`config.mk`:
```
export PLATFORM = asap7
export DESIGN_NAME = seq_nonrestoring_divider
export DESIGN_NICKNAME = d
export VERILOG_FILES = /design/src/rtl/seq_nonrestoring_divider.sv
export SDC_FILE = /design/constraint.sdc
export NUM_CORES = 1
export LEC_CHECK = 0
export BUFFER_PORTS_ARGS = -buffer_cell BUFx2_ASAP7_75t_R
export CAP_MARGIN = 0
export CORE_AREA = 0.5 0.5 27.7 27.9
export CORNER = BC
export DETAILED_ROUTE_END_ITERATION = 8
export DIE_AREA = 0 0 28.2 28.4
export GPL_TIMING_DRIVEN = 1
export MAX_ROUTING_LAYER = M5
export SYNTH_ARGS = -nofsm -noshare
export SYNTH_HDL_FRONTEND = slang
export SYNTH_SLANG_ARGS = --single-unit
```
`constraint.sdc`:
```
# times in ps, capacitances in fF
create_clock -name clock -period 1050 [get_ports clock]
set_clock_uncertainty 10 [all_clocks]
set_input_delay 210 -clock clock [delete_from_list [all_inputs] [get_ports clock]]
set_output_delay 210 -clock clock [all_outputs]
set_load 0.5 [all_outputs]
```
`src/rtl/seq_nonrestoring_divider.sv`:
```
// Multi-cycle non-restoring integer divider with start/busy/done handshake.
// Resolves BPC quotient bits per clock; signed mode truncates toward zero (C semantics).
module seq_nonrestoring_divider #(
  parameter int WIDTH  = 32,
  parameter int SIGNED = 1,
  parameter int BPC    = 1
) (
  input  logic             clock,
  input  logic             reset,
  input  logic             start,
  input  logic [WIDTH-1:0] dividend,
  input  logic [WIDTH-1:0] divisor,
  output logic             busy,
  output logic             done,
  output logic [WIDTH-1:0] quotient,
  output logic [WIDTH-1:0] remainder,
  output logic             div_by_zero
);

  localparam int N  = WIDTH / BPC;
  localparam int CW = $clog2(N + 1);

  typedef enum logic [2:0] {
    S_IDLE,
    S_LOAD,
    S_ITER,
    S_FIX,
    S_DONE
  } state_t;

  state_t r_state, w_next;

  logic [WIDTH-1:0]        r_dvd, r_dvs, r_q;
  logic signed [WIDTH:0]   r_a, r_m;
  logic                    r_sd, r_sq;
  logic [CW-1:0]           r_cnt;

  logic                    w_accept, w_sd, w_sv, w_dz;
  logic signed [WIDTH:0]   w_a;
  logic [WIDTH-1:0]        w_q, w_rmag, w_qres, w_rres;

  function automatic logic [WIDTH-1:0] cneg(input logic neg, input logic [WIDTH-1:0] v);
    return neg ? ({WIDTH{1'b0}} - v) : v;
  endfunction

  // One non-restoring step: add/subtract decided by the sign of A before the shift.
  function automatic logic [2*WIDTH:0] nr_step(input logic signed [WIDTH:0] a,
                                              input logic [WIDTH-1:0]     q,
                                              input logic signed [WIDTH:0] m);
    logic signed [WIDTH:0] sh, an;
    sh = {a[WIDTH-1:0], q[WIDTH-1]};
    an = a[WIDTH] ? (sh + m) : (sh - m);
    return {an, q[WIDTH-2:0], ~an[WIDTH]};
  endfunction

  assign w_accept = start && ((r_state == S_IDLE) || (r_state == S_DONE));

  assign w_sd = (SIGNED != 0) && r_dvd[WIDTH-1];
  assign w_sv = (SIGNED != 0) && r_dvs[WIDTH-1];

  always_comb begin
    w_a = r_a;
    w_q = r_q;
    for (int i = 0; i < BPC; i++) begin
      {w_a, w_q} = nr_step(w_a, w_q, r_m);
    end
  end

  // A zero divisor runs the normal schedule; results are overridden at FIX.
  assign w_dz   = (r_dvs == '0);
  assign w_rmag = r_a[WIDTH] ? (r_a[WIDTH-1:0] + r_m[WIDTH-1:0]) : r_a[WIDTH-1:0];
  assign w_qres = w_dz ? '1    : cneg(r_sq, r_q);
  assign w_rres = w_dz ? r_dvd : cneg(r_sd, w_rmag);

  always_comb begin
    w_next = r_state;
    case (r_state)
      S_IDLE:  if (start) w_next = S_LOAD;
      S_LOAD:  w_next = S_ITER;
      S_ITER:  if (r_cnt == '0) w_next = S_FIX;
      S_FIX:   w_next = S_DONE;
      S_DONE:  w_next = start ? S_LOAD : S_IDLE;
      default: w_next = S_IDLE;
    endcase
  end

  always_ff @(posedge clock) begin
    if (reset) begin
      r_state     <= S_IDLE;
      quotient    <= '0;
      remainder   <= '0;
      div_by_zero <= 1'b0;
    end else begin
      r_state <= w_next;
      if (r_state == S_FIX) begin
        quotient    <= w_qres;
        remainder   <= w_rres;
        div_by_zero <= w_dz;
      end
    end
  end

  always_ff @(posedge clock) begin
    if (w_accept) begin
      r_dvd <= dividend;
      r_dvs <= divisor;
    end
    case (r_state)
      S_LOAD: begin
        r_sd  <= w_sd;
        r_sq  <= w_sd ^ w_sv;
        r_a   <= '0;
        r_q   <= cneg(w_sd, r_dvd);
        r_m   <= {1'b0, cneg(w_sv, r_dvs)};
        r_cnt <= CW'(N - 1);
      end
      S_ITER: begin
        r_a   <= w_a;
        r_q   <= w_q;
        r_cnt <= r_cnt - CW'(1);
      end
      default: ;
    endcase
  end

  assign busy = (r_state == S_LOAD) || (r_state == S_ITER) || (r_state == S_FIX);
  assign done = (r_state == S_DONE);

endmodule
```
==> results of run 1 <==
## critical path: stages, from the launching register on
cell and delay (ps):
DFFHQNx2 62, INVx2 44, BUFx3 53, AND3x1 25, OA211x2 23, OR5x1 36, OR5x1 41, NOR2x2 15
AND5x2 41, AND4x2 37, AND4x2 32, AO31x2 18, XNOR2x1 17, OA211x2 19
## kinds of logic after synthesis
| family | Yosys count | share of synthesized area |
|---|---|---|
| XOR/XNOR | 246 | 0.139 |
| flip-flops | 237 | 0.243 |
| AO/OA/AOI/OAI | 654 | 0.271 |
| adder cells (fa/ha/maj) | 35 | 0.0167 |
| buffers and inverters | 371 | 0.0775 |
| AND/OR/NAND/NOR | 764 | 0.253 |
## power by group through the flow
stage / Combinational [W] / Clock [W] / Sequential, W
4_1_cts: 0.00202 / 0.000267 / 0.000779
3_3_place_gp: 0.00201 / 0 / 0.000788
3_5_place_dp: 0.00202 / 0 / 0.000790
6_report: 0.00203 / 0.000262 / 0.000780
5_1_grt: 0.00210 / 0.000276 / 0.000793
2_1_floorplan: 0.00205 / 0 / 0.000601
## flip-flops by register name (all words and copies together) (netlist names), 3 cells and up
signal,count
r_cnt,6
r_a,33
r_m,32
remainder,32
r_dvd,32
r_q,32
r_dvs,32
quotient,32
r_state,3
## per-layer routing
layer | wire, um | vias up | global-route usage
M5 | 152 | 0 | 0.0152
M7 | 0 | - | -
M2 | 2710 | 11700 | 0.237
M3 | 3250 | 982 | 0.198
M6 | 0 | 0 | -
M1 | - | 8080 | -
M4 | 541 | 137 | 0.0210
## final cells by class
cell class              instances  area share
clock buffers                  21      0.0166
repair buffers                145      0.0367
inverters                     191      0.0284
flip-flops and latches        237       0.235
clock inverters                 4     0.00233
well taps                     253      0.0250
multi-input cells            1699       0.656
## worst max path at each step
stage | start | end | slack, ps | depth (start not counted)
CTS | r_a[32]$_SDFFCE_PN0P_ | remainder[31]$_SDFFE_PP0P_ | 534 | 13
finish | r_a[32]$_SDFFCE_PN0P_ | remainder[31]$_SDFFE_PP0P_ | 519 | 13
global placement | r_a[32]$_SDFFCE_PN0P_ | remainder[31]$_SDFFE_PP0P_ | 539 | 13
global route | r_a[32]$_SDFFCE_PN0P_ | remainder[31]$_SDFFE_PP0P_ | 509 | 13
detailed placement | r_a[32]$_SDFFCE_PN0P_ | remainder[31]$_SDFFE_PP0P_ | 534 | 13
floorplan | r_m[1]$_DFFE_PP_ | remainder[31]$_SDFFE_PP0P_ | 602 | 15
## placed cells by master (no fill, tap or decap), types with 8 or more instances in the layout
cell type,n
AO32x1,10
NAND2x1,96
AND3x1,107
XNOR2x2,156
OA211x2,51
OAI21x1,44
AO21x1,256
BUFx16f,12
AND4x1,70
AOI221x1,8
AO22x1,10
DFFHQNx1,236
BUFx2,137
BUFx3,11
OA222x2,22
NAND3x1,12
AOI21x1,26
OA21x2,67
NOR2x1,161
XOR2x2,88
OA22x2,9
OR5x1,12
MAJx2,33
NOR3x1,8
OR3x1,58
AND5x1,28
OR4x1,26
OR2x2,34
AOI211x1,16
OAI22x1,73
AND2x2,135
AO221x1,34
INVx1,190
AO211x2,9
## metrics by stage
stage	std cells	worst slack [ps]	instance area (sq um)	power [W]
2_1_floorplan	2307	602	284	0.00265
3_3_place_gp	2525	539	289	0.00279
3_5_place_dp	2525	534	289	0.00281
4_1_cts	2550	534	295	0.00307
5_1_grt	2550	509	295	0.00317
6_report	2550	519	295	0.00307
==> impl_metrics.ini, run 1 <==
[power]
p_leak_nw = 195
p_sw_w = 0.00131
power_frac_comb = 0.660
pwr-share-seq = 0.254
clkPwrFrac = 0.086
irDropWorstVdd_uv = 3650
p_int_w = 0.00176
power_density_nw_per_um2 = 10400
p_sw_frac = 0.428

[synth]
avgSynthCellArea_sq_um = 0.123
ys.flop_type = DFFHQNx1
yosysUniqueCellTypes = 49
synth_area_sq_um = 284
yosysTopAreaCellShare = 0.243
ys_seq_elements = 237
synth_most_common_cell = AO21x1
yosys.area.top_type = DFFHQNx1
synth_area_leaders = DFFHQNx1 24%, XNOR2x2 8.8%, AO21x1 7.9%, XOR2x2 5.0%, NOR2x1 5.0%
synth_seq_area_share = 0.243
synth_warnings = 1
synth_common_cells = 256 x AO21x1, 237 x DFFHQNx1, 190 x INVx1
synthArstFlopShare = 0
synth_fp_nets = 2376
postSynthCellCount = 2307

[final_layout]
seqCellArea_sq_um = 69.1
multi_input_area_sq_um = 193
fillCellCount = 3607
syn2layout_area_growth_pct = 3.63
nets = 2358
drive_gt1_frac = 0.352
antenna_cells = 0
final_util = 0.399

[worst_setup_path]
r2r_end = remainder[31]$_SDFFE_PP0P_
worst-path-max-fanout = 45
path_class = flip-flop to flip-flop
r2r_slack_ps = 519
crit_required_ps = 1096
setup.worst_path.end_class = flip-flop
reg2reg_depth = 13
r2r-start = r_a[32]$_SDFFCE_PN0P_
cp.arrival_ps = 577
crit_path_start_kind = flip-flop

[clock_tree]
clockBufferDepth = 3
insertion_delay_ps = 67
cts.sinks = 237
clockRootBuffer = BUFx8
post-cts-setup-buffer-count = 0
holdBufCountCts = 0
tritoncts = built
cts_made_buffers = 15
h-tree-depth = 1
post_cts_resized = 0
path_clk_slew_ps = 15

[die]
dieWidth_um = 28.2
top_level_ports = 134
die_h_um = 28.4
die_area_sq_um = 801
initial_core_util = 0.385
rows = 101
fp.coreArea_sq_um = 739

[sta]
holdWs_ps = 31.6
setup_viol = 0
tns_ps = 0
tightestPinTransition_ps = 240
report.final.hold_viol_count = 0
slew_headroom = 0.251
clock.fmax_mhz = 1880
finalCritPeriodShare = 0.506
final.min_clock_period_ps = 531
slew_violations = 0
rsz0062_at_grt = false

[min_path]
min_path_type = flip-flop to flip-flop
min_from = quotient[0]$_SDFFE_PP0P_
hold_depth = 1
holdPathEnd = quotient[0]$_SDFFE_PP0P_

[detailed_routing]
wire_per_inst_um = 2.61
wl_mm = 6.65
first_pass_iters = 4
postRouteAntennaNets = 0
drc = 0
vias_per_cell = 8.21
dr_total_vias = 20900
drt_iter0_drc = 473

[place]
gp_congestion = 0.665
hpwl_mm = 5.01
buffer_ports.inserted = 133

[job]
maxCapViolations = 0

[global_routing]
overflow = 0
grt_pass1_wl_mm = 10.2
groute.usage.overall = 0.126
first_global_vias = 18800
grt_max_degree = 80

[status]
outcome = finished clean
Power figures use the tool's default switching activity.
==> run 2, diff against run 1 <==
==> constraint.sdc (replaced) <==
# times in ps, capacitances in fF
create_clock -name clock -period 430 [get_ports clock]
set_clock_uncertainty 10 [all_clocks]
set_input_delay 86 -clock clock [delete_from_list [all_inputs] [get_ports clock]]
set_output_delay 86 -clock clock [all_outputs]
set_load 0.5 [all_outputs]
==> run 2 against run 1 <==
  * Worst setup slack lost 510 ps
  * Wire length grew 1.7%
  * Register-to-register slack lost 510 ps
  * Critical path type unchanged
  * Die area is the same
  * Critical endpoint is now r_a[31]$_SDFFCE_PN0P_
  * Worst hold slack lost 11 ps
  * Sequential power grew 110%
  * Highest routed layer unchanged
==> impl_metrics.ini, run 2 (same netlist as run 1, synthesis figures left out) <==
[detailed_routing]
wl_m3_mm = 3.36
drc = 0
highest_layer = M5
wl_mm = 6.76
wire_per_inst_um = 2.55
dr_total_vias = 21100
dr_wl_m4_um = 485
vias_per_cell = 7.99
first_pass_iters = 4
drt_iter0_drc = 533
wl_m2_mm = 2.81
postRouteAntennaNets = 0

[sta]
final.min_clock_period_ps = 419
slew_headroom = 0.203
fin_ws_ps = 11.3
tns_ps = 0
slew_violations = 0
rsz0062_at_grt = false
finalCritPeriodShare = 0.974
clock.fmax_mhz = 2390
holdWs_ps = 20.5
setup_viol = 0
tightestPinTransition_ps = 255
report.final.hold_viol_count = 0

[final_layout]
largest_register_ffs = 33
multi_input_area_sq_um = 193
drive_gt1_frac = 0.378
layout_commonest_cell = AO21x1
fillCellCount = 3634
top_register = r_a
seqCellArea_sq_um = 69.1
mostFrequentLayoutCells = 256 x AO21x1, 236 x DFFHQNx1, 189 x INVx1
antenna_cells = 0
nets = 2451
syn2layout_area_growth_pct = 7.09

[clock_tree]
clockBufferDepth = 3
clockRootBuffer = BUFx8
tritoncts = built
cts_made_buffers = 16
cts.sinks = 237
insertion_delay_ps = 68
h-tree-depth = 1
path_clk_slew_ps = 15
holdBufCountCts = 0

[worst_setup_path]
crit_path_top_delay_cell = DFFHQNx1
reg2reg_depth = 14
cp_top_family = compound AO/OA/AOI/OAI gates
setup.worst_path.end_class = flip-flop
path_buf_inv = 2
cp_cell_sequence = BUFx3 > AND5x2 > BUFx3 > AO21x1 > XNOR2x2 > XNOR2x2 > OA211x2 > AO211x2 > OA211x2 > OA31x2 > OAI21x1 > AOI21x1 > OR4x1 > NAND3x1
crit_required_ps = 474
crit_cells = 14
path_class = flip-flop to flip-flop
max_stage_delay_ps = 41
crit_path_start_kind = flip-flop
worst-path-max-fanout = 13
cp.arrival_ps = 462

[die]
fp.coreArea_sq_um = 739
initial_core_util = 0.385
top_level_ports = 134
die_h_um = 28.4
dieWidth_um = 28.2
die_area_sq_um = 801
rows = 101

[place]
gp_congestion = 0.665
pre_cts_slack_ps = 6.58
hpwl_mm = 5.26
buffer_ports.inserted = 133

[global_routing]
grt_pass1_wl_mm = 10.3
first_global_vias = 19200
grt_max_degree = 66
groute.usage.overall = 0.128
overflow = 0

[job]
maxCapViolations = 0

[power]
irDropWorstVdd_uv = 8760
power_density_nw_per_um2 = 25500
p_leak_nw = 205

[min_path]
hold_depth = 2
min_path_type = primary input to flip-flop

[status]
outcome = finished clean
==> run 2: changes by cell type in the layout (fill, tap and decap cells not counted), moves of 2 or more <==
cell,change
BUFx3,+84
BUFx6f,+8
BUFx2,-2
BUFx12,+2
BUFx16f,+2
INVx3,+5
==> run 2: report_power, final <==
part / switching, W / internal, W
combinational: 0.00251 / 0.00286
clock: 0.000333 / 0.000412
sequential: 0.000429 / 0.00123
==> run 2: layer usage <==
metal / GRT usage / up-vias
M7: - / -
M6: - / 0
M5: 0.0118 / 0
M4: 0.0176 / 119
M3: 0.205 / 961
M2: 0.242 / 11800
M1: - / 8268
==> run 2: through the flow <==
stage,std cells,area (sq um),power (W),utilization
finish,2645,305,0.00777,0.412
floorplan,2307,285,0.00647,-
CTS,2644,304,0.00777,0.412
global route,2645,305,0.00803,0.412
global placement,2616,298,0.00700,0.403
detailed placement,2616,298,0.00703,0.403
==> run 2: final timing paths <==
path                                 end  slack (ps)                    from
hold reg to reg   r_cnt[4]$_SDFFCE_PN1P_          32  r_cnt[4]$_SDFFCE_PN1P_
setup / recovery   r_a[31]$_SDFFCE_PN0P_          11        r_m[0]$_DFFE_PP_
hold / removal       r_dvd[29]$_DFFE_PP_          21            dividend[29]
setup reg to reg   r_a[31]$_SDFFCE_PN0P_          11        r_m[0]$_DFFE_PP_
==> run 2: cell type report <==
class | count | area share
multi-input cells | 1699 | 0.635
flip-flops and latches | 237 | 0.227
repair buffers | 237 | 0.0634
inverters | 191 | 0.0276
well taps | 253 | 0.0242
clock buffers | 23 | 0.0203
clock inverters | 5 | 0.00230
==> run 2: timing repair <==
| action | CTS | global route |
|---|---|---|
| resized for setup | 0 | 1 |
| setup buffers | 0 | 1 |
| setup endpoints to repair | 0 | 2 |
| endpoints found under the hold margin | 0 | 0 |
==> run 3, diff against run 2 <==
==> constraint.sdc (replaced) <==
# times in ps, capacitances in fF
create_clock -name clock -period 430 [get_ports clock]
set_clock_uncertainty 10 [all_clocks]
set_input_delay 43 -clock clock [delete_from_list [all_inputs] [get_ports clock]]
set_output_delay 43 -clock clock [all_outputs]
set_load 0.5 [all_outputs]
==> run 3 against run 2 <==
  * Final area grew 3.7%
  * Count of clock-buffer cells in the layout is the same
  * Worst setup slack lost 2.1 ps
  * Global-route usage grew 0.36 points
  * Clock power shrank 0.7%
  * Final cell count grew 6.0%
  * First-iteration DRC count shrank 16%
  * Sequential cell count is the same
==> impl_metrics.ini, run 3 (same netlist as run 1, synthesis figures left out) <==
[status]
outcome = finished clean

[worst_setup_path]
path_buf_inv = 4
worst-path-max-fanout = 27
cp_top_family = simple AND/OR/NAND/NOR gates
cp_cell_sequence = INVx2 > BUFx6f > BUFx6f > BUFx3 > AND3x1 > OA21x2 > OR3x1 > OR3x1 > AND4x1 > AND5x1 > AO21x1 > XNOR2x2 > OA211x2 > AOI211x1
cp.arrival_ps = 465
path_class = flip-flop to flip-flop
max_stage_delay_ps = 54
crit_path_start_kind = flip-flop
crit_required_ps = 474
setup.worst_path.end_class = flip-flop
crit_path_top_delay_cell = DFFHQNx2

[clock_tree]
clockBufferDepth = 3
tritoncts = built
h-tree-depth = 1
cts_made_buffers = 15
cts.sinks = 237
path_clk_slew_ps = 16
insertion_delay_ps = 68
clockRootBuffer = BUFx8

[final_layout]
mostFrequentLayoutCells = 295 x BUFx2, 256 x AO21x1, 235 x DFFHQNx1
final_util = 0.427
nets = 2611
top_register = r_a
drive_gt1_frac = 0.417
antenna_cells = 0
syn2layout_area_growth_pct = 11.1
largest_register_ffs = 33
layout_commonest_cell = BUFx2

[power]
irDropWorstVdd_uv = 9180
power_density_nw_per_um2 = 24700
p_leak_nw = 212

[detailed_routing]
wire_per_inst_um = 2.47
drt_iter0_drc = 447
dr_total_vias = 22100
first_pass_iters = 4
postRouteAntennaNets = 0
vias_per_cell = 7.87
drc = 0
wl_mm = 6.93

[sta]
clock.fmax_mhz = 2380
rsz0062_at_grt = false
tightestPinTransition_ps = 199
tns_ps = 0
slew_headroom = 0.379
report.final.hold_viol_count = 0
slew_violations = 0
finalCritPeriodShare = 0.979
final.min_clock_period_ps = 421
setup_viol = 0

[global_routing]
first_global_vias = 20000
groute.usage.overall = 0.132
grt_max_degree = 54
overflow = 0
grt_pass1_wl_mm = 10.6

[die]
initial_core_util = 0.385
die_area_sq_um = 801
top_level_ports = 134
rows = 101
dieWidth_um = 28.2
die_h_um = 28.4
fp.coreArea_sq_um = 739

[min_path]
min_path_type = primary input to flip-flop

[job]
maxCapViolations = 0

[place]
gp_congestion = 0.666
buffer_ports.inserted = 133
hpwl_mm = 5.31
-- run 3: changes by cell type in the layout (fill, tap and decap cells not counted), sizes merged --
cell | before | now
INV | 195 | 194
CKINVDC | 1 | 0
BUF | 260 | 421
-- run 3: metrics by stage --
stage | power (W) | setup WS (ps) | instance area (sq um) | std cells | hold WS (ps)
3_3_place_gp | 0.00701 | 8.71 | 298 | 2617 | 30.6
4_1_cts | 0.00782 | 6.11 | 316 | 2803 | 0.00990
3_5_place_dp | 0.00704 | 6.27 | 298 | 2617 | 30.9
6_report | 0.00782 | 9.15 | 316 | 2804 | 2.39
5_1_grt | 0.00808 | 1.15 | 316 | 2804 | 0.858
2_1_floorplan | 0.00647 | 0.238 | 285 | 2307 | 29.0
-- run 3: worst register-to-register path, stage by stage, from the launching register on --
cell and delay (ps):
DFFHQNx2 54, INVx2 36, BUFx6f 35, BUFx6f 29, BUFx3 30, AND3x1 22, OA21x2 17, OR3x1 11
OR3x1 21, AND4x1 35, AND5x1 32, AO21x1 17, XNOR2x2 26, OA211x2 22, AOI211x1 11
-- run 3: final timing paths --
path / slack, ps / startpoint / cells past startpoint / to
setup / recovery: 9 / r_a[32]$_SDFFCE_PN0P_ / 14 / remainder[24]$_SDFFE_PP0P_
setup reg to reg: 9 / r_a[32]$_SDFFCE_PN0P_ / 14 / remainder[24]$_SDFFE_PP0P_
hold / removal: 2 / divisor[8] / 4 / r_dvs[8]$_DFFE_PP_
hold reg to reg: 31 / r_cnt[4]$_SDFFCE_PN1P_ / 1 / r_cnt[4]$_SDFFCE_PN1P_
-- run 3: layer usage --
layer | wire, um | track usage
M2 | 2840 | 0.247
M3 | 3440 | 0.213
M4 | 504 | 0.0154
M5 | 142 | 0.0138
M6 | 0 | -
M7 | 0 | -
-- run 3: area by class of cell --
type / count / area (sq um)
fill: 3648 / 423
multi-input combinational: 1699 / 193
tap: 253 / 7.38
clock inverter: 3 / 0.365
inverter: 191 / 8.38
clock buffer: 23 / 6.21
sequential: 237 / 69.1
timing repair buffer: 398 / 31.0
-- run 3: what timing repair did --
action	in CTS	in global routing
endpoints found under the hold margin	65	0
setup buffers	0	1
resized for setup	0	1
setup endpoints to repair	0	2
hold buffers	160	0
-- run 3: where the power goes --
part	total, W	internal [W]	switching (W)
logic	0.00541	0.00289	0.00252
clock network	0.000739	0.000414	0.000326
registers	0.00167	0.00123	0.000435
total	0.00782	0.00454	0.00328
